===== config.mk =====
export PLATFORM = asap7
export DESIGN_NAME = ppc_ebi_slave_flat
export DESIGN_NICKNAME = d
export VERILOG_FILES = /design/src/rtl/ppc_ebi_pkg.sv /design/src/rtl/ppc_ebi_slave_if.sv /design/src/rtl/ppc_ebi_sync.sv /design/src/rtl/ppc_ebi_slave.sv /design/src/flat_wrapper.sv
export SDC_FILE = /design/constraint.sdc
export NUM_CORES = 1
export LEC_CHECK = 0
export BUFFER_PORTS_ARGS = -buffer_cell BUFx4_ASAP7_75t_R
export CELL_PAD_IN_SITES_DETAIL_PLACEMENT = 0
export CELL_PAD_IN_SITES_GLOBAL_PLACEMENT = 1
export CORE_ASPECT_RATIO = 1.75
export CORE_MARGIN = 2
export CORE_UTILIZATION = 45
export CORNER = WC
export DETAILED_ROUTE_END_ITERATION = 6
export PLACE_DENSITY_LB_ADDON = 0.1
export SLEW_MARGIN = 10
export SYNTH_ARGS = -nofsm -noshare
export SYNTH_HDL_FRONTEND = slang
export SYNTH_SLANG_ARGS = --single-unit

===== constraint.sdc =====
# times in ps, capacitances in fF
create_clock -name clk -period 560 [get_ports clk]
set_input_delay 84 -clock clk [delete_from_list [all_inputs] [get_ports clk]]
set_output_delay 84 -clock clk [all_outputs]
set_load 1 [all_outputs]

===== src/rtl/ppc_ebi_pkg.sv =====
// Shared types and default parameters for the PowerPC EBI slave front end.
package ppc_ebi_pkg;

    typedef enum logic [1:0] {
        IDLE,
        QUAL,
        ACCESS,
        HOLD
    } state_t;

    typedef enum logic {
        RD,
        WR
    } acc_t;

    localparam int DEF_EBI_AW      = 24;
    localparam int DEF_ADDR_LSB    = 2;
    localparam int DEF_NCS         = 1;
    localparam int DEF_BE_W        = 4;
    localparam int DEF_DW          = 32;
    localparam int DEF_SYNC_STAGES = 2;

endpackage


===== src/rtl/ppc_ebi_slave_if.sv =====
// Pin-side and fabric-side signal bundle of the EBI slave.
import ppc_ebi_pkg::*;

interface ppc_ebi_slave_if #(
    parameter int EBI_AW   = DEF_EBI_AW,
    parameter int ADDR_LSB = DEF_ADDR_LSB,
    parameter int NCS      = DEF_NCS,
    parameter int BE_W     = DEF_BE_W,
    parameter int DW       = DEF_DW
);
    localparam int CSW = (NCS > 1) ? $clog2(NCS) : 1;

    logic [NCS-1:0]             cs_n;
    logic                       oe_n;
    logic [BE_W-1:0]            we_n;
    logic                       rd_wr;
    logic [EBI_AW-1:0]          ebi_addr;
    logic [DW-1:0]              ebi_data_i;
    logic [DW-1:0]              ebi_data_o;
    logic                       ebi_data_oe;
    logic [EBI_AW-ADDR_LSB-1:0] addr_o;
    logic [CSW-1:0]             cs_idx_o;
    logic [BE_W-1:0]            be_o;
    logic [DW-1:0]              wdata_o;
    logic                       re_o;
    logic                       we_o;
    logic [DW-1:0]              rd_data_i;

    modport slave (
        input  cs_n, oe_n, we_n, rd_wr, ebi_addr, ebi_data_i, rd_data_i,
        output ebi_data_o, ebi_data_oe, addr_o, cs_idx_o, be_o, wdata_o, re_o, we_o
    );

    modport master (
        output cs_n, oe_n, we_n, rd_wr, ebi_addr, ebi_data_i, rd_data_i,
        input  ebi_data_o, ebi_data_oe, addr_o, cs_idx_o, be_o, wdata_o, re_o, we_o
    );

endinterface


===== src/rtl/ppc_ebi_sync.sv =====
// Generic N-stage, W-bit synchronizer with a per-bit reset value.
module ppc_ebi_sync #(
    parameter int            W       = 1,
    parameter int            STAGES  = 2,
    parameter logic [W-1:0]  RST_VAL = '0
) (
    input  logic         clk,
    input  logic         rst,
    input  logic [W-1:0] i_d,
    output logic [W-1:0] o_q
);

    logic [W-1:0] r_pipe [STAGES];

    always_ff @(posedge clk) begin
        if (rst) begin
            for (int i = 0; i < STAGES; i++) r_pipe[i] <= RST_VAL;
        end else begin
            r_pipe[0] <= i_d;
            for (int i = 1; i < STAGES; i++) r_pipe[i] <= r_pipe[i-1];
        end
    end

    assign o_q = r_pipe[STAGES-1];

endmodule


===== src/rtl/ppc_ebi_slave.sv =====
// EBI slave: synchronizes bus pins, glitch-qualifies each chip-select cycle and
// issues one read or write strobe per assertion with latched address/data.
import ppc_ebi_pkg::*;

module ppc_ebi_slave #(
    parameter int EBI_AW      = DEF_EBI_AW,
    parameter int ADDR_LSB    = DEF_ADDR_LSB,
    parameter int NCS         = DEF_NCS,
    parameter int BE_W        = DEF_BE_W,
    parameter int DW          = DEF_DW,
    parameter int SYNC_STAGES = DEF_SYNC_STAGES
) (
    input  logic            clk,
    input  logic            rst,
    ppc_ebi_slave_if.slave  bus
);

    localparam int CSW = (NCS > 1) ? $clog2(NCS) : 1;
    localparam int OAW = EBI_AW - ADDR_LSB;

    logic [NCS-1:0]  w_csNS;
    logic            w_oeNS;
    logic [BE_W-1:0] w_weNS;
    logic            w_rdWrS;
    logic [OAW-1:0]  w_addrS;
    logic [DW-1:0]   w_dataS;
    logic            w_unusedOe;

    ppc_ebi_sync #(.W(NCS), .STAGES(SYNC_STAGES), .RST_VAL({NCS{1'b1}})) u_syncCs (
        .clk(clk), .rst(rst), .i_d(bus.cs_n), .o_q(w_csNS));
    ppc_ebi_sync #(.W(1), .STAGES(SYNC_STAGES), .RST_VAL(1'b1)) u_syncOe (
        .clk(clk), .rst(rst), .i_d(bus.oe_n), .o_q(w_oeNS));
    ppc_ebi_sync #(.W(BE_W), .STAGES(SYNC_STAGES), .RST_VAL({BE_W{1'b1}})) u_syncWe (
        .clk(clk), .rst(rst), .i_d(bus.we_n), .o_q(w_weNS));
    ppc_ebi_sync #(.W(1), .STAGES(SYNC_STAGES), .RST_VAL(1'b0)) u_syncRdWr (
        .clk(clk), .rst(rst), .i_d(bus.rd_wr), .o_q(w_rdWrS));
    ppc_ebi_sync #(.W(OAW), .STAGES(SYNC_STAGES), .RST_VAL({OAW{1'b0}})) u_syncAddr (
        .clk(clk), .rst(rst), .i_d(bus.ebi_addr[EBI_AW-1:ADDR_LSB]), .o_q(w_addrS));
    ppc_ebi_sync #(.W(DW), .STAGES(SYNC_STAGES), .RST_VAL({DW{1'b0}})) u_syncData (
        .clk(clk), .rst(rst), .i_d(bus.ebi_data_i), .o_q(w_dataS));

    // Output enable is tracked for completeness but plays no part in decode.
    assign w_unusedOe = w_oeNS;

    logic           w_csAny;
    logic [CSW-1:0] w_csIdx;
    logic           w_wc;
    logic           w_rc;
    logic           w_match;

    always_comb begin
        w_csIdx = '0;
        for (int i = NCS - 1; i >= 0; i--) begin
            if (!w_csNS[i]) w_csIdx = CSW'(i);
        end
    end

    assign w_csAny = ~&w_csNS;
    assign w_wc    = ~w_rdWrS & w_csAny & (w_weNS != {BE_W{1'b1}});
    assign w_rc    =  w_rdWrS & w_csAny & (w_weNS == {BE_W{1'b1}});

    state_t              r_state, w_nextState;
    logic                r_armed;
    logic [SYNC_STAGES-1:0] r_fill;
    acc_t                r_shType;
    logic [OAW-1:0]      r_shAddr;
    logic [CSW-1:0]      r_shIdx;
    logic [BE_W-1:0]     r_shBe;
    logic [DW-1:0]       r_shData;

    assign w_match = ((r_shType == WR) ? w_wc : w_rc) &&
                     (w_addrS == r_shAddr) && (w_csIdx == r_shIdx);

    always_comb begin
        w_nextState = r_state;
        case (r_state)
            IDLE:    if (r_armed && (w_wc || w_rc)) w_nextState = QUAL;
            QUAL:    w_nextState = w_match ? ACCESS : IDLE;
            ACCESS:  w_nextState = HOLD;
            HOLD:    if (!w_csAny) w_nextState = IDLE;
            default: w_nextState = IDLE;
        endcase
    end

    // Arming waits until the synchronizers hold post-reset pin samples, so a
    // chip select held low across reset is never mistaken for a fresh cycle.
    always_ff @(posedge clk) begin
        if (rst) begin
            r_state  <= IDLE;
            r_armed  <= 1'b0;
            r_fill   <= '0;
            r_shType <= RD;
            r_shAddr <= '0;
            r_shIdx  <= '0;
            r_shBe   <= '0;
            r_shData <= '0;
        end else begin
            r_state <= w_nextState;
            r_fill  <= {r_fill[SYNC_STAGES-2:0], 1'b1};
            if (r_fill[SYNC_STAGES-1] && !w_csAny) r_armed <= 1'b1;
            if (r_state == IDLE && w_nextState == QUAL) begin
                r_shType <= w_wc ? WR : RD;
                r_shAddr <= w_addrS;
                r_shIdx  <= w_csIdx;
                r_shBe   <= w_rc ? {BE_W{1'b1}} : ~w_weNS;
                r_shData <= w_dataS;
            end
        end
    end

    logic [OAW-1:0]  r_addrO;
    logic [CSW-1:0]  r_csIdxO;
    logic [BE_W-1:0] r_beO;
    logic [DW-1:0]   r_wdataO;
    logic            r_reO;
    logic            r_weO;
    logic [DW-1:0]   r_dataO;
    logic            r_dataOe;

    always_ff @(posedge clk) begin
        if (rst) begin
            r_addrO  <= '0;
            r_csIdxO <= '0;
            r_beO    <= '0;
            r_wdataO <= '0;
            r_reO    <= 1'b0;
            r_weO    <= 1'b0;
            r_dataO  <= '0;
            r_dataOe <= 1'b0;
        end else begin
            r_reO <= 1'b0;
            r_weO <= 1'b0;
            if (r_state == QUAL && w_nextState == ACCESS) begin
                r_addrO  <= r_shAddr;
                r_csIdxO <= r_shIdx;
                r_beO    <= r_shBe;
                r_wdataO <= r_shData;
                r_weO    <= (r_shType == WR);
                r_reO    <= (r_shType == RD);
            end
            if (r_state == ACCESS && r_shType == RD) begin
                r_dataO  <= bus.rd_data_i;
                r_dataOe <= 1'b1;
            end
            if (r_state == HOLD && w_nextState == IDLE) r_dataOe <= 1'b0;
        end
    end

    assign bus.addr_o      = r_addrO;
    assign bus.cs_idx_o    = r_csIdxO;
    assign bus.be_o        = r_beO;
    assign bus.wdata_o     = r_wdataO;
    assign bus.re_o        = r_reO;
    assign bus.we_o        = r_weO;
    assign bus.ebi_data_o  = r_dataO;
    assign bus.ebi_data_oe = r_dataOe;

endmodule


===== src/flat_wrapper.sv =====
// flat-port wrapper written by rule: the top's interface ports become plain ports
module ppc_ebi_slave_flat 
#(
    parameter int EBI_AW      = DEF_EBI_AW,
    parameter int ADDR_LSB    = DEF_ADDR_LSB,
    parameter int NCS         = DEF_NCS,
    parameter int BE_W        = DEF_BE_W,
    parameter int DW          = DEF_DW,
    parameter int SYNC_STAGES = DEF_SYNC_STAGES
)
  (clk, rst, bus_cs_n, bus_oe_n, bus_we_n, bus_rd_wr, bus_ebi_addr, bus_ebi_data_i, bus_rd_data_i, bus_ebi_data_o, bus_ebi_data_oe, bus_addr_o, bus_cs_idx_o, bus_be_o, bus_wdata_o, bus_re_o, bus_we_o);
  ppc_ebi_slave_if #(.EBI_AW(EBI_AW), .ADDR_LSB(ADDR_LSB), .NCS(NCS), .BE_W(BE_W), .DW(DW)) bus_i ();
  input  logic clk;
  input  logic rst;
  input wire logic [$bits(bus_i.cs_n)-1:0] bus_cs_n;
  input wire logic [$bits(bus_i.oe_n)-1:0] bus_oe_n;
  input wire logic [$bits(bus_i.we_n)-1:0] bus_we_n;
  input wire logic [$bits(bus_i.rd_wr)-1:0] bus_rd_wr;
  input wire logic [$bits(bus_i.ebi_addr)-1:0] bus_ebi_addr;
  input wire logic [$bits(bus_i.ebi_data_i)-1:0] bus_ebi_data_i;
  input wire logic [$bits(bus_i.rd_data_i)-1:0] bus_rd_data_i;
  output wire logic [$bits(bus_i.ebi_data_o)-1:0] bus_ebi_data_o;
  output wire logic [$bits(bus_i.ebi_data_oe)-1:0] bus_ebi_data_oe;
  output wire logic [$bits(bus_i.addr_o)-1:0] bus_addr_o;
  output wire logic [$bits(bus_i.cs_idx_o)-1:0] bus_cs_idx_o;
  output wire logic [$bits(bus_i.be_o)-1:0] bus_be_o;
  output wire logic [$bits(bus_i.wdata_o)-1:0] bus_wdata_o;
  output wire logic [$bits(bus_i.re_o)-1:0] bus_re_o;
  output wire logic [$bits(bus_i.we_o)-1:0] bus_we_o;
  assign bus_i.cs_n = bus_cs_n;
  assign bus_i.oe_n = bus_oe_n;
  assign bus_i.we_n = bus_we_n;
  assign bus_i.rd_wr = bus_rd_wr;
  assign bus_i.ebi_addr = bus_ebi_addr;
  assign bus_i.ebi_data_i = bus_ebi_data_i;
  assign bus_i.rd_data_i = bus_rd_data_i;
  assign bus_ebi_data_o = bus_i.ebi_data_o;
  assign bus_ebi_data_oe = bus_i.ebi_data_oe;
  assign bus_addr_o = bus_i.addr_o;
  assign bus_cs_idx_o = bus_i.cs_idx_o;
  assign bus_be_o = bus_i.be_o;
  assign bus_wdata_o = bus_i.wdata_o;
  assign bus_re_o = bus_i.re_o;
  assign bus_we_o = bus_i.we_o;
  ppc_ebi_slave #(.EBI_AW(EBI_AW), .ADDR_LSB(ADDR_LSB), .NCS(NCS), .BE_W(BE_W), .DW(DW), .SYNC_STAGES(SYNC_STAGES)) u_core (.clk(clk), .rst(rst), .bus(bus_i));
endmodule

=== After elaboration in Yosys (flattened, before gate mapping) ===
Memories as Yosys holds them, arrays and structs flattened. A register that Yosys moved wholly into a read port is not among the register bits.
Index checks and enable logic that the tools add are counted.

* Register bits: 125
* Memory bits (writable): 120
* Output and inout bits: 94
* Word-level logic and storage cells: 79
* Memories: 5

{| class="wikitable"
|+ Memories
! name !! words !! bits a word !! rd ports !! clocked after memory_dff !! write ports !! line !! text
|-
| u_core.u_syncData.r_pipe || 2 || 32 || 2 || 1 || 2 || ppc_ebi_sync.sv:13 || <nowiki>logic [W-1:0] r_pipe [STAGES];</nowiki>
|-
| u_core.u_syncAddr.r_pipe || 2 || 22 || 2 || 0 || 2 || ppc_ebi_sync.sv:13 ||
|-
| u_core.u_syncWe.r_pipe || 2 || 4 || 2 || 0 || 2 || ppc_ebi_sync.sv:13 ||
|-
| u_core.u_syncCs.r_pipe || 2 || 1 || 2 || 0 || 2 || ppc_ebi_sync.sv:13 ||
|-
| u_core.u_syncRdWr.r_pipe || 2 || 1 || 2 || 0 || 2 || ppc_ebi_sync.sv:13 ||
|}

* Equal/unequal tests: 8
* Muxes and demuxes: 21
* Bitwise gates (word level): 18
* Reductions and logical operators: 13

{| class="wikitable"
|+ Operator list
! operator !! number
|-
| two-way mux 32 bit || 2
|-
| two-way mux 22 bit || 2
|-
| equality test 22 bit || 1
|-
| two-way mux 4 bit || 3
|-
| two-way mux 1 bit || 10
|-
| bitwise OR 1 bit || 10
|-
| case mux 2 bit (4 select lines) || 1
|-
| logical AND 1 bit || 7
|-
| equality test 2 bit, second input constant || 3
|-
| two-way mux 2 bit || 3
|-
| bitwise AND 1 bit || 4
|-
| equality test 2 x 1 -> 1 bit, second input constant || 2
|-
| equality test 4 bit, second input constant || 1
|-
| logical NOT 2 bit || 2
|-
| != test 4 bit, second input constant || 1
|-
| NOT 4 bit || 1
|-
| OR reduction 2 bit || 2
|-
| NOT 1 bit || 3
|-
| logical NOT 1 bit || 1
|-
| logical OR 1 bit || 1
|}

=== Depth between registers and ports, before layout ===
Gate-level depths: netlist of run 1.
An unclocked memory read counts as a cell.

* Word-level depth: 12
* Depth in mapped cells: 9

=== Cells and area by module ===
A second synthesis of run 1 with hierarchy kept.

* Cells, all modules: 1,141
* Area, all modules: 162.654 um^2

{| class="wikitable"
|+ Modules (own cells, without submodules)
! module !! instances !! cells each !! area each (um^2) !! seq. area each (um^2)
|-
| ppc_ebi_slave || 1 || 766 || 104.101 || 45.781
|-
| ppc_ebi_sync (u_core.u_syncData) || 1 || 200 || 31.420 || 18.662
|-
| ppc_ebi_sync (u_core.u_syncAddr) || 1 || 138 || 21.637 || 12.830
|-
| ppc_ebi_sync (u_core.u_syncWe) || 1 || 25 || 3.572 || 2.333
|-
| ppc_ebi_sync (u_core.u_syncCs) || 1 || 6 || 1.006 || 0.583
|-
| ppc_ebi_sync (u_core.u_syncRdWr) || 1 || 6 || 0.919 || 0.583
|}

=== Least setup slack after synthesis of run 1 ===
OpenSTA, ideal clock, no wires.

* Path kind: register -> register
* Start point: memory u_core.u_syncAddr.r_pipe[0][27] in the netlist's numbering
* End point: register u_core.r_wdataO[21], in the netlist u_core.bus.wdata_o[21]
* Library setup time: 7.9 ps
* Arrival time: 504.1 ps
* Data required time: 552.1 ps
* Path slack: 47.9 ps
* Stages on the path, launching flop included: 10
* Path buffers: 3
* Period minus slack after synthesis: 512.1 ps
* Cells stage by stage: DFFHQNx1 XOR2x2 OR4x1 OR4x1 OR3x1 BUFx6f BUFx4f OR3x1 OA211x2 BUFx6f

{| class="wikitable"
|+ RTL lines
! what !! line !! text
|-
| from (decl) || ppc_ebi_sync.sv:13 ||
|-
| to (signal assigned) || ppc_ebi_slave.sv:137 || <nowiki>r_wdataO <= r_shData;</nowiki>
|-
| to (decl) || ppc_ebi_slave.sv:114 || <nowiki>logic [DW-1:0] r_wdataO;</nowiki>
|}

==> impl_results.md, run 1 <==
* Status: complete, no violations
* Routed WL at roughly 2700 um
* Cell row count at a little under 90
* Clock transition at path regs at about 26 ps
* DRC violations left at 0
* Cells after synthesis at between 1000 and 1500
* GRT Overall Usage at 0.0620
* Top FF cell, synth: DFFHQNx1
* Syn avg cell area at approximately 0.14 um2
* Yosys reg bits at between 200 and 300
* RSZ-0062 raised after global routing: no
* HPWL Detailed at approximately 2000 um
* Clock sink count at 277
* Synth-to-layout area growth at 9.66%
* CTS resizes at 0
* Pwr/cell area at ~5000 nW/um2
* First-pass GRT wire length at just over 4000 um
* Net Count, Synth at ~1200
* Synthesis warning total at 1
* Worst-path maximum fanout at 34
* Share of the synthesized area in the top cell type at 0.526
* Die width at around 18 um
* DR WL M4 at between 200 and 250 um
* Fin area at ~170 um2
* Worst-Margin Slew at ~270 ps
* M3 WL at ~1200 um
* Layout cell share with drive strength beyond 1 at 0.407
* Hold/Removal Path Class: in -> reg
* Port buffer count at about 190
* Vias in the first global route at approximately 7600
* IO Pins at approximately 190
* Routability Congestion at 0.543
* P_leak at around 2.4 uW
* Worst vdd ir at around 0.0020 V
* CTS tree: done
* Post-synth top cells: 277 x DFFHQNx1, 176 x BUFx2, 162 x INVx1, 148 x OA211x2, 95 x NAND2x1
* Most numerous cell in the Yosys netlist: DFFHQNx1
* Ant diodes at 0
* Critical setup path kind: reg -> reg
* Setup violators final at 0
* Non-filler cells, final at 1326
* Pins Over Slew Limit at 0
* Global route overflow at 0
* Hold buffers post-CTS at 0
* Antenna Nets Post-Route at 0
* Minimum clock period after layout at 522 ps
* Crit start category: flip-flop
* Worst slew margin at 0.169
* Fin crit share at 0.932
* Hold path depth at 2
* Finished Core Util at 0.505
* Arrival @ worst endpoint at between 600 and 700 ps
* Clock latency on the worst-skew pair at about 120 ps
* Final nets at approximately 1200
* M2 WL at between 1000 and 1500 um
* Maxcap violations at 0
* CTS HTree Levels at 1
* Initial core utilization at 0.460
* Die ar. at approximately 510 um2
* Hold Violations, Final at 0
* Register area share after synthesis at 0.526
* Synth cell types at 29
* CP Cell Sequence: XOR2x2 > OR4x1 > OR4x1 > OR3x1 > BUFx6f > OR3x1 > OA211x2
* Setup Buffers After CTS at 0
* FF-to-FF path depth at 7
* CP peak stage delay at around 90 ps
* Placed cell area at around 160 um2
* Via density at 6.10
* Post-synth ARST share at 0
* CP Capture Type: flip-flop
* Largest net degree at the start of global routing at between 60 and 70
* Clk buf depth at 3
* Die Height at roughly 28 um
* Drt first pass iters at 4
* Netlist area before placement at approximately 150 um2
* Clock root cell: BUFx8
* CP max-delay cell: DFFHQNx1
* Drt wl/cell at 2.00 um
* Worst Path Required at 664 ps
* Clock Skew at about 12 ps
* Setup TNS after final layout at 0 ps
* Inserted Clock Buffers at 15
* Achievable frequency at approximately 1.9 GHz
* Leading area contributor after synthesis: DFFHQNx1
* DRT iter0 DRCs at about 270
* Placed cells at between 1000 and 1500
* DR vias at roughly 8100
* Top area cells in the synthesized netlist: DFFHQNx1 53%, OA211x2 11%, BUFx2 8.4%
* Core Region at 333 um2
[routing by layer]
| layer | up-vias | GRT usage | share of wire |
|---|---|---|---|
| M5 | 2 | 0.0278 | 0.068 |
| M6 | 0 | 0 | 0 |
| M3 | 342 | 0.122 | 0.46 |
| M1 | 3448 | - | - |
| M4 | 105 | 0.0247 | 0.084 |
| M7 | - | 0 | 0 |
| M2 | 4192 | 0.130 | 0.39 |
[state kept, by name, indices dropped and copies added, names as in the netlist]
name                      cells
u_core.u_syncData.r_pipe     64
u_core.u_syncAddr.r_pipe     44
u_core.bus.ebi_data_o        32
u_core.bus.wdata_o           32
u_core.r_shData              32
u_core.bus.addr_o            22
u_core.r_shAddr              22
u_core.u_syncWe.r_pipe        8
u_core.bus.be_o               4
u_core.r_shBe                 4
u_core.r_fill                 2
u_core.r_state                2
u_core.u_syncCs.r_pipe        2
u_core.u_syncRdWr.r_pipe      2
u_core.bus.ebi_data_oe        1
u_core.bus.re_o               1
u_core.bus.we_o               1
u_core.r_armed                1
u_core.r_shType               1
[worst paths after layout]
path                                                                 start  slack (ps)                                         to
worst max register to register  u_core.u_syncAddr.r_pipe[0][27]$_SDFF_PP0_          38         u_core.bus.wdata_o[9]$_SDFFE_PP0P_
worst min register to register     u_core.u_syncCs.r_pipe[0][0]$_SDFF_PP1_          65    u_core.u_syncCs.r_pipe[0][1]$_SDFF_PP1_
worst max-delay path            u_core.u_syncAddr.r_pipe[0][27]$_SDFF_PP0_          38         u_core.bus.wdata_o[9]$_SDFFE_PP0P_
worst min-delay path                                       bus_ebi_addr[7]           6  u_core.u_syncAddr.r_pipe[0][5]$_SDFF_PP0_
[cell families (layout without fill, tap and decap cells)]
group | count (synthesis) | after routing | synth area share
flip-flops | 277 | 277 | 0.526
XOR/XNOR | 12 | 12 | 0.0125
AO/OA/AOI/OAI | 172 | 172 | 0.130
other | 1 | 1 | 0.000285
AND/OR/NAND/NOR | 288 | 288 | 0.166
buffers and inverters | 379 | 398 | 0.165
[layout make-up]
cell class | instances | area [um2]
multi-input combinational | 472 | 47.4
clock inverter | 3 | 0.248
sequential | 277 | 80.8
timing repair buffer | 211 | 21.6
fill | 1668 | 165
clock buffer | 22 | 5.96
tap | 178 | 5.19
tie | 1 | 0.0437
inverter | 162 | 7.13
[per-stage QoR]
step           power, uW  hold slack, ps  worst slack [ps]
5_1_grt              864           0.188              24.6
2_1_floorplan        518            67.4              47.9
6_report             844            5.62              38.0
3_5_place_dp         532            67.7              46.4
3_3_place_gp         532            67.5              48.0
4_1_cts              852            3.24              35.6
[worst max-delay path: cells and delay by family, from the launching register on]
family                 cells  cell delay [ps]
XOR/XNOR                   1               49
flip-flops                 1               89
AND/OR/NAND/NOR            4              244
buffers and inverters      1               54
AO/OA/AOI/OAI              1               53
[report_power, final]
group          switching [uW]  total (uW)  leakage [uW]  internal (uW)
registers                5.13         477         0.735            471
logic                    15.1        40.1          1.54           23.5
clock network             149         327         0.132            177
[placed cells by master, fill, tap and decap left out, types with 3 or more instances in the layout]
master	instances
OR3x1	61
AO22x1	4
DFFHQNx1	277
AND2x2	57
OR2x2	5
OA21x2	5
NAND2x1	95
OA211x2	148
BUFx8	3
XOR2x2	12
INVx1	161
BUFx5	3
OR4x1	6
BUFx4	186
AO21x1	8
BUFx2	11
NOR2x1	57
BUFx6f	8
OAI22x1	3
BUFx3	4
BUFx16f	12
No activity file was read; power rests on OpenSTA's default activity.
==> run 2, diff against run 1 <==
--- a/config.mk
+++ b/config.mk
@@ -6,14 +6,12 @@
 export NUM_CORES = 1
 export LEC_CHECK = 0
 export BUFFER_PORTS_ARGS = -buffer_cell BUFx4_ASAP7_75t_R
-export CELL_PAD_IN_SITES_DETAIL_PLACEMENT = 0
-export CELL_PAD_IN_SITES_GLOBAL_PLACEMENT = 1
 export CORE_ASPECT_RATIO = 1.75
 export CORE_MARGIN = 2
-export CORE_UTILIZATION = 45
+export CORE_UTILIZATION = 55
 export CORNER = WC
 export DETAILED_ROUTE_END_ITERATION = 6
-export PLACE_DENSITY_LB_ADDON = 0.1
+export PLACE_DENSITY = 0.79
 export SLEW_MARGIN = 10
 export SYNTH_ARGS = -nofsm -noshare
 export SYNTH_HDL_FRONTEND = slang
==> run 2 against run 1 <==
Sequential power about the same. Worst hold slack got worse by 2.1 ps. Power hardly changed. Final cell count rose by 0.75%. First-iteration DRC count up 3.7%. Maximum frequency fell by 3.3%.
==> impl_results.md, run 2 (synthesis results as in run 1) <==
* Drt wl/cell at 1.82 um (was 2.00 um)
* Clock latency on the worst-skew pair at 123 ps (was 118 ps)
* Die Height at 26.1 um (was 28.4 um)
* Critical setup path kind: reg -> reg (unchanged)
* DR vias at 8147 (was 8089)
* Top Registers: u_core.u_syncData.r_pipe: 64 flops, u_core.u_syncAddr.r_pipe: 44 flops (unchanged)
* Port buffer count at 186 (unchanged)
* Worst vdd ir at 0.00242 V (was 0.00198 V)
* Worst-path maximum fanout at 19 (was 34)
* Sw power at 176 uW (was 170 uW)
* Setup WS pre-CTS at 38.9 ps (was 46.4 ps)
* Switch share at 0.208 (was 0.201)
* Achievable frequency at 1.85 GHz (was 1.92 GHz)
* Routed WL at 2430 um (was 2660 um)
* Cell row count at 81 (was 89)
* Max reg flops at 64 (unchanged)
* Worst-Margin Slew at 232 ps (was 266 ps)
* Synth-to-layout area growth at 10.5% (was 9.66%)
* Worst r2r src: u_core.u_syncAddr.r_pipe[0][27]$_SDFF_PP0_ (unchanged)
* Clock transition at path regs at 28 ps (was 26 ps)
* Hold Violations, Final at 0 (unchanged)
* Hold/Removal Path Class: in -> reg (unchanged)
* Sequential Power Share at 0.565 (about the same)
* Commonest non-fill, non-tap cell in the layout: DFFHQNx1 (unchanged)
* Area of the multi-input gates at 47.4 um2 (unchanged)
* Vias in the first global route at 7485 (was 7559)
* P_int at 666 uW (was 672 uW)
* Placed cells at 1281 (was 1301)
* Largest net degree at the start of global routing at 105 (was 63)
* Pwr/cell area at 4980 nW/um2 (was 5010 nW/um2)
* Pins Over Slew Limit at 0 (unchanged)
* Setup TNS after final layout at 0 ps (unchanged)
* Setup Buffers After CTS at 0 (unchanged)
* Routability Congestion at 0.559 (was 0.543)
* Crit. Startpoint: u_core.u_syncAddr.r_pipe[0][27]$_SDFF_PP0_ (unchanged)
* Hold buffers post-CTS at 0 (unchanged)
* Status: complete, no violations (unchanged)
* RSZ-0062 raised after global routing: no (unchanged)
* DRT iter0 DRCs at 278 (was 268)
* Inserted Clock Buffers at 15 (unchanged)
* CP Capture Type: flip-flop (unchanged)
* Non-filler cells, final at 1336 (was 1326)
* Worst slew margin at 0.274 (was 0.169)
* CTS tree: done (unchanged)
* Initial core utilization at 0.560 (was 0.460)
* IO Pins at 191 (unchanged)
* Maxcap violations at 0 (unchanged)
* Clock sink count at 277 (unchanged)
* Setup violators final at 0 (unchanged)
* Clk buf depth at 3 (unchanged)
* CTS HTree Levels at 1 (unchanged)
* Die ar. at 434 um2 (was 511 um2)
* Largest Register: u_core.u_syncData.r_pipe (unchanged)
* Die width at 16.6 um (was 18.0 um)
* Layout cell share with drive strength beyond 1 at 0.420 (was 0.407)
* HPWL Detailed at 1800 um (was 1950 um)
* Minimum clock period after layout at 540 ps (was 522 ps)
* Min setup slack post-route at 20.4 ps (was 38.0 ps)
* GRT Overall Usage at 0.0656 (was 0.0620)
* P_leak at 2.41 uW (was 2.40 uW)
* Final nets at 1264 (was 1237)
* Clock Skew at 15.2 ps (was 11.6 ps)
* Drt first pass iters at 4 (unchanged)
* Global route overflow at 0 (unchanged)
* Most frequent cells in the layout: 277 x DFFHQNx1, 186 x BUFx4, 161 x INVx1, 148 x OA211x2, 95 x NAND2x1 (unchanged)
* DRC violations left at 0 (unchanged)
* First-pass GRT wire length at 3810 um (was 4120 um)
* Fillers at 1305 (was 1668)
* Worst Path Required at 665 ps (was 664 ps)
* CTS resizes at 0 (unchanged)
* Clock root cell: BUFx8 (unchanged)
* Via density at 6.10 (about the same)
* Crit start category: flip-flop (unchanged)
* Clock Power Share at 0.385 (was 0.388)
* Register area at 80.8 um2 (unchanged)
* Arrival @ worst endpoint at 645 ps (was 626 ps)
* Antenna Nets Post-Route at 0 (unchanged)
* Comb power frac at 0.050 (was 0.047)
* Fin crit share at 0.964 (was 0.932)
* Ant diodes at 0 (unchanged)
* Worst Hold Launch: bus_rd_wr (was bus_ebi_addr[7])
* Core Region at 274 um2 (was 333 um2)
==> run 2: layout make-up <==
| cell class | count | share of cell area |
|---|---|---|
| Clock inverter | 6 | 0.00542 |
| Clock buffer | 18 | 0.0321 |
| Tie cell | 1 | 0.000258 |
| Tap cell | 162 | 0.0278 |
| Inverter | 162 | 0.0420 |
| Sequential cell | 277 | 0.476 |
| Timing Repair Buffer | 238 | 0.137 |
| Multi-Input combinational cell | 472 | 0.279 |
==> run 2: worst paths after layout <==
path / to / slack, ps / depth (start not counted)
min reg2reg: u_core.u_syncCs.r_pipe[0][1]$_SDFF_PP1_ / 59 / 1
max: u_core.bus.wdata_o[14]$_SDFFE_PP0P_ / 20 / 7
min: u_core.u_syncRdWr.r_pipe[0][0]$_SDFF_PP0_ / 4 / 2
max reg2reg: u_core.bus.wdata_o[14]$_SDFFE_PP0P_ / 20 / 7
==> run 2: through the flow <==
| step | utilization | total power (uW) | cell area [um2] | hold WS (ps) |
|---|---|---|---|---|
| 6_report | 0.619 | 844 | 170 | 3.56 |
| 4_1_cts | 0.611 | 846 | 167 | 0.991 |
| 2_1_floorplan | - | 518 | 153 | 67.4 |
| 3_5_place_dp | 0.588 | 531 | 161 | 67.8 |
| 3_3_place_gp | 0.588 | 531 | 161 | 67.8 |
| 5_1_grt | 0.619 | 864 | 170 | 0.160 |
==> run 2: power groups by stage <==
stage                     logic, uW  clock network, uW  registers (uW)
final                          42.1                325             477
after global routing           44.4                343             476
after CTS                      39.3                330             477
after detailed placement       39.3                  0             492
after global placement         38.9                  0             492
after floorplan                26.2                  0             491
==> run 2: worst max-delay path, stage by stage (launching register included) <==
cell and delay, ps:
DFFHQNx1 89, XOR2x2 49, OR4x1 58, OR4x1 61
OR3x1 73, BUFx2 75, OR3x1 55, OA211x2 53
==> run 2: per-layer routing <==
| layer | global-route usage | wire length [um] | up-vias |
|---|---|---|---|
| M7 | 0 | 0 | - |
| M3 | 0.129 | 1130 | 366 |
| M1 | - | - | 3501 |
| M5 | 0.0203 | 89 | 0 |
| M2 | 0.145 | 971 | 4202 |
| M6 | 0 | 0 | 0 |
| M4 | 0.0270 | 236 | 78 |
==> run 3, diff against run 2 <==
--- a/config.mk
+++ b/config.mk
@@ -5,13 +5,14 @@
 export SDC_FILE = /design/constraint.sdc
 export NUM_CORES = 1
 export LEC_CHECK = 0
-export BUFFER_PORTS_ARGS = -buffer_cell BUFx4_ASAP7_75t_R
 export CORE_ASPECT_RATIO = 1.75
 export CORE_MARGIN = 2
 export CORE_UTILIZATION = 55
 export CORNER = WC
 export DETAILED_ROUTE_END_ITERATION = 6
-export PLACE_DENSITY = 0.79
+export DONT_BUFFER_PORTS = 1
+export PLACE_DENSITY = 0.73
+export RECOVER_POWER = 25
 export SLEW_MARGIN = 10
 export SYNTH_ARGS = -nofsm -noshare
 export SYNTH_HDL_FRONTEND = slang
==> constraint.sdc (replaced) <==
# times in ps, capacitances in fF
create_clock -name clk -period 560 [get_ports clk]
set_input_delay 84 -clock clk [delete_from_list [all_inputs] [get_ports clk]]
set_output_delay 84 -clock clk [all_outputs]
set_load 0.5 [all_outputs]
==> run 3 against run 2 <==
The run now ends with max-slew violations unresolved. Clock-buffer cell count unchanged. Sequential share of layout area increased by 3.4 points. Global-route usage increased by 0.21 points. Core utilization decreased by 4.1 points. First-iteration DRC count decreased by 15%. Wire length increased by 1.9%. Maximum frequency increased by 0.16%. Worst hold slack improved by 14 ps. Final cell count decreased by 5.2%. Non-clock buffer count decreased by 68. Sequential cell count unchanged. Power decreased by 4.7%. Critical endpoint is now u_core.bus.wdata_o[22]$_SDFFE_PP0P_. Largest cell class unchanged. Highest routed layer unchanged.
==> impl_results.md, run 3 (synthesis results as in run 1) <==
* WP buf/inv at 1 (unchanged)
* Antenna Nets Post-Route at 0 (unchanged)
* Status: finished with violations (was complete, no violations)
* Layout cell share with drive strength beyond 1 at 0.384 (was 0.420)
* GRT Overall Usage at 0.0677 (was 0.0656)
* Most used cell, CP: OR4x1
* Worst vdd ir at 0.00257 V (was 0.00242 V)
* Fillers at 1264 (was 1305)
* DRT iter0 DRCs at 235 (was 278)
* Clock Skew at 12.2 ps (was 15.2 ps)
* Worst slew margin at -0.656 (was 0.274)
* Die ar. at 434 um2 (unchanged)
* Global route overflow at 0 (unchanged)
* First-pass GRT wire length at 3900 um (was 3810 um)
* Clk buf depth at 3 (unchanged)
* Arrival @ worst endpoint at 630 ps (was 645 ps)
* Drt wl/cell at 1.95 um (was 1.82 um)
* Min setup slack post-route at 21.3 ps (was 20.4 ps)
* Pwr/cell area at 5080 nW/um2 (was 4980 nW/um2)
* DR vias at 8071 (was 8147)
* Hold EP: u_core.r_fill[0]$_DFF_P_ (was u_core.u_syncRdWr.r_pipe[0][0]$_SDFF_PP0_)
* Crit start category: flip-flop (unchanged)
* Fin area at 158 um2 (was 170 um2)
* Synth-to-layout area growth at 3.25% (was 10.5%)
* Minimum clock period after layout at 539 ps (was 540 ps)
* Top Registers: u_core.u_syncData.r_pipe: 64 flops, u_core.u_syncAddr.r_pipe: 44 flops (unchanged)
* HPWL Detailed at 1710 um (was 1800 um)
* Crit-path leading delay family: simple AND/OR/NAND/NOR gates (unchanged)
* CP max-delay cell: DFFHQNx1 (unchanged)
* DRC violations left at 0 (unchanged)
* Setup WS pre-CTS at 21.7 ps (was 38.9 ps)
* Max reg flops at 64 (unchanged)
* Hold/Removal Path Class: in -> reg (unchanged)
* Routability Congestion at 0.547 (was 0.559)
* Worst-Margin Slew at 530 ps (was 232 ps)
* Final nets at 1196 (was 1264)
* Setup violators final at 0 (unchanged)
* Fin crit share at 0.962 (was 0.964)
* Placed cells at 1091 (was 1281)
* Ant diodes at 0 (unchanged)
* Achievable frequency at 1.86 GHz (was 1.85 GHz)
* Core Region at 274 um2 (unchanged)
* FF-to-FF path depth at 7 (unchanged)
* Clock root cell: BUFx8 (unchanged)
* Worst Path Required at 651 ps (was 665 ps)
* Clock transition at path regs at 26 ps (was 28 ps)
* Failing checks: max-slew violations
* Die Height at 26.1 um (unchanged)
* Register area at 80.8 um2 (unchanged)
* Largest net degree at the start of global routing at 97 (was 105)
* Die width at 16.6 um (unchanged)
* Vias in the first global route at 7598 (was 7485)
* Inserted Clock Buffers at 15 (unchanged)
* Worst-path maximum fanout at 21 (was 19)
* Via density at 6.37 (was 6.10)
* CP Cell Sequence: XOR2x2 > OR4x1 > OR4x1 > OR3x1 > NOR2x2 > BUFx2 > OA211x2 (was XOR2x2 > OR4x1 > OR4x1 > OR3x1 > BUFx2 > OR3x1 > OA211x2)
* IO Pins at 191 (unchanged)
* Worst r2r src: u_core.u_syncAddr.r_pipe[0][41]$_SDFF_PP0_ (was u_core.u_syncAddr.r_pipe[0][27]$_SDFF_PP0_)
* CP Capture Type: flip-flop (unchanged)
* Commonest non-fill, non-tap cell in the layout: DFFHQNx1 (unchanged)
* Reg2reg end: u_core.bus.wdata_o[22]$_SDFFE_PP0P_ (was u_core.bus.wdata_o[14]$_SDFFE_PP0P_)
* Non-filler cells, final at 1267 (was 1336)
* Cell row count at 81 (unchanged)
* Initial core utilization at 0.560 (unchanged)
* Routed WL at 2480 um (was 2430 um)
* RSZ-0062 raised after global routing: no (unchanged)
* Most frequent cells in the layout: 277 x DFFHQNx1, 161 x INVx1, 157 x BUFx2, 148 x OA211x2, 95 x NAND2x1 (was 277 x DFFHQNx1, 186 x BUFx4, 161 x INVx1, 148 x OA211x2, 95 x NAND2x1)
* Clock sink count at 277 (unchanged)
* Worst Hold Launch: rst (was bus_rd_wr)
* Maxcap violations at 0 (unchanged)
* Placed cell area at 142 um2 (was 161 um2)
* CTS HTree Levels at 1 (unchanged)
* Pins Over Slew Limit at 64 (was 0)
* Drt first pass iters at 4 (unchanged)
* CP peak stage delay at 88 ps (was 89 ps)
* Critical setup path kind: reg -> reg (unchanged)
* Area of the multi-input gates at 47.4 um2 (unchanged)
* Clock latency on the worst-skew pair at 118 ps (was 123 ps)
* Hold path depth at 1 (was 2)
* CTS tree: done (unchanged)
* Hold Violations, Final at 0 (unchanged)
* Largest Register: u_core.u_syncData.r_pipe (unchanged)
* Port buffer count at 0 (was 186)
* P_leak at 1.98 uW (was 2.41 uW)
* Reg2reg setup slack at 21 ps (was 20 ps)
* Setup TNS after final layout at 0 ps (unchanged)
## run 3: cell count changes in the layout (fill, tap and decap cells not counted), moves of 2 or more
cell,previous run,this run
BUFx4,186,0
BUFx2,40,157
BUFx6f,3,6
BUFx24,2,0
BUFx4f,0,2
## run 3: stage by stage
stage               utilization  hold WS (ps)  total power, uW
detailed placement        0.518          68.0              515
floorplan                     -          67.4              518
global placement          0.518          67.9              515
finish                    0.578          17.1              804
CTS                       0.579          12.7              809
global route              0.578          10.8              823
## run 3: power breakdown
| part | internal, uW | leakage [uW] | switching (uW) |
|---|---|---|---|
| clock | 140 | 0.108 | 147 |
| sequential | 471 | 0.735 | 5.26 |
| combinational | 22.9 | 1.14 | 16.2 |
## run 3: what timing repair did
item	in CTS	in global routing
hold buffers	153	0
setup buffers	0	0
endpoints found under the hold margin	150	0
endpoints found under the setup margin	0	0
## run 3: final cells by class
type | instances | area share
tap | 162 | 0.0298
timing repair buffer | 170 | 0.0823
multi-input combinational | 472 | 0.299
sequential | 277 | 0.510
clock buffer | 18 | 0.0295
clock inverter | 5 | 0.00442
tie | 1 | 0.000276
inverter | 162 | 0.0450
## run 3: per-layer routing
metal	routed length, um	part of all wire	global-route usage
M7	0	0	0
M5	102	0.041	0.0203
M3	1140	0.46	0.135
M6	0	0	0
M4	269	0.11	0.0307
M2	961	0.39	0.144
## run 3: worst max path at each step
stage,from,endpoint,slack [ps],depth (start not counted)
floorplan,u_core.u_syncAddr.r_pipe[0][27]$_SDFF_PP0_,u_core.bus.wdata_o[21]$_SDFFE_PP0P_,48,9
finish,u_core.u_syncAddr.r_pipe[0][41]$_SDFF_PP0_,u_core.bus.wdata_o[22]$_SDFFE_PP0P_,21,7
detailed placement,u_core.u_syncAddr.r_pipe[0][41]$_SDFF_PP0_,u_core.bus.wdata_o[15]$_SDFFE_PP0P_,22,7
CTS,u_core.u_syncAddr.r_pipe[0][41]$_SDFF_PP0_,u_core.bus.wdata_o[15]$_SDFFE_PP0P_,18,7
global route,u_core.u_syncAddr.r_pipe[0][41]$_SDFF_PP0_,u_core.bus.wdata_o[15]$_SDFFE_PP0P_,0.3,7
global placement,u_core.u_syncAddr.r_pipe[0][41]$_SDFF_PP0_,u_core.bus.wdata_o[20]$_SDFFE_PP0P_,25,7
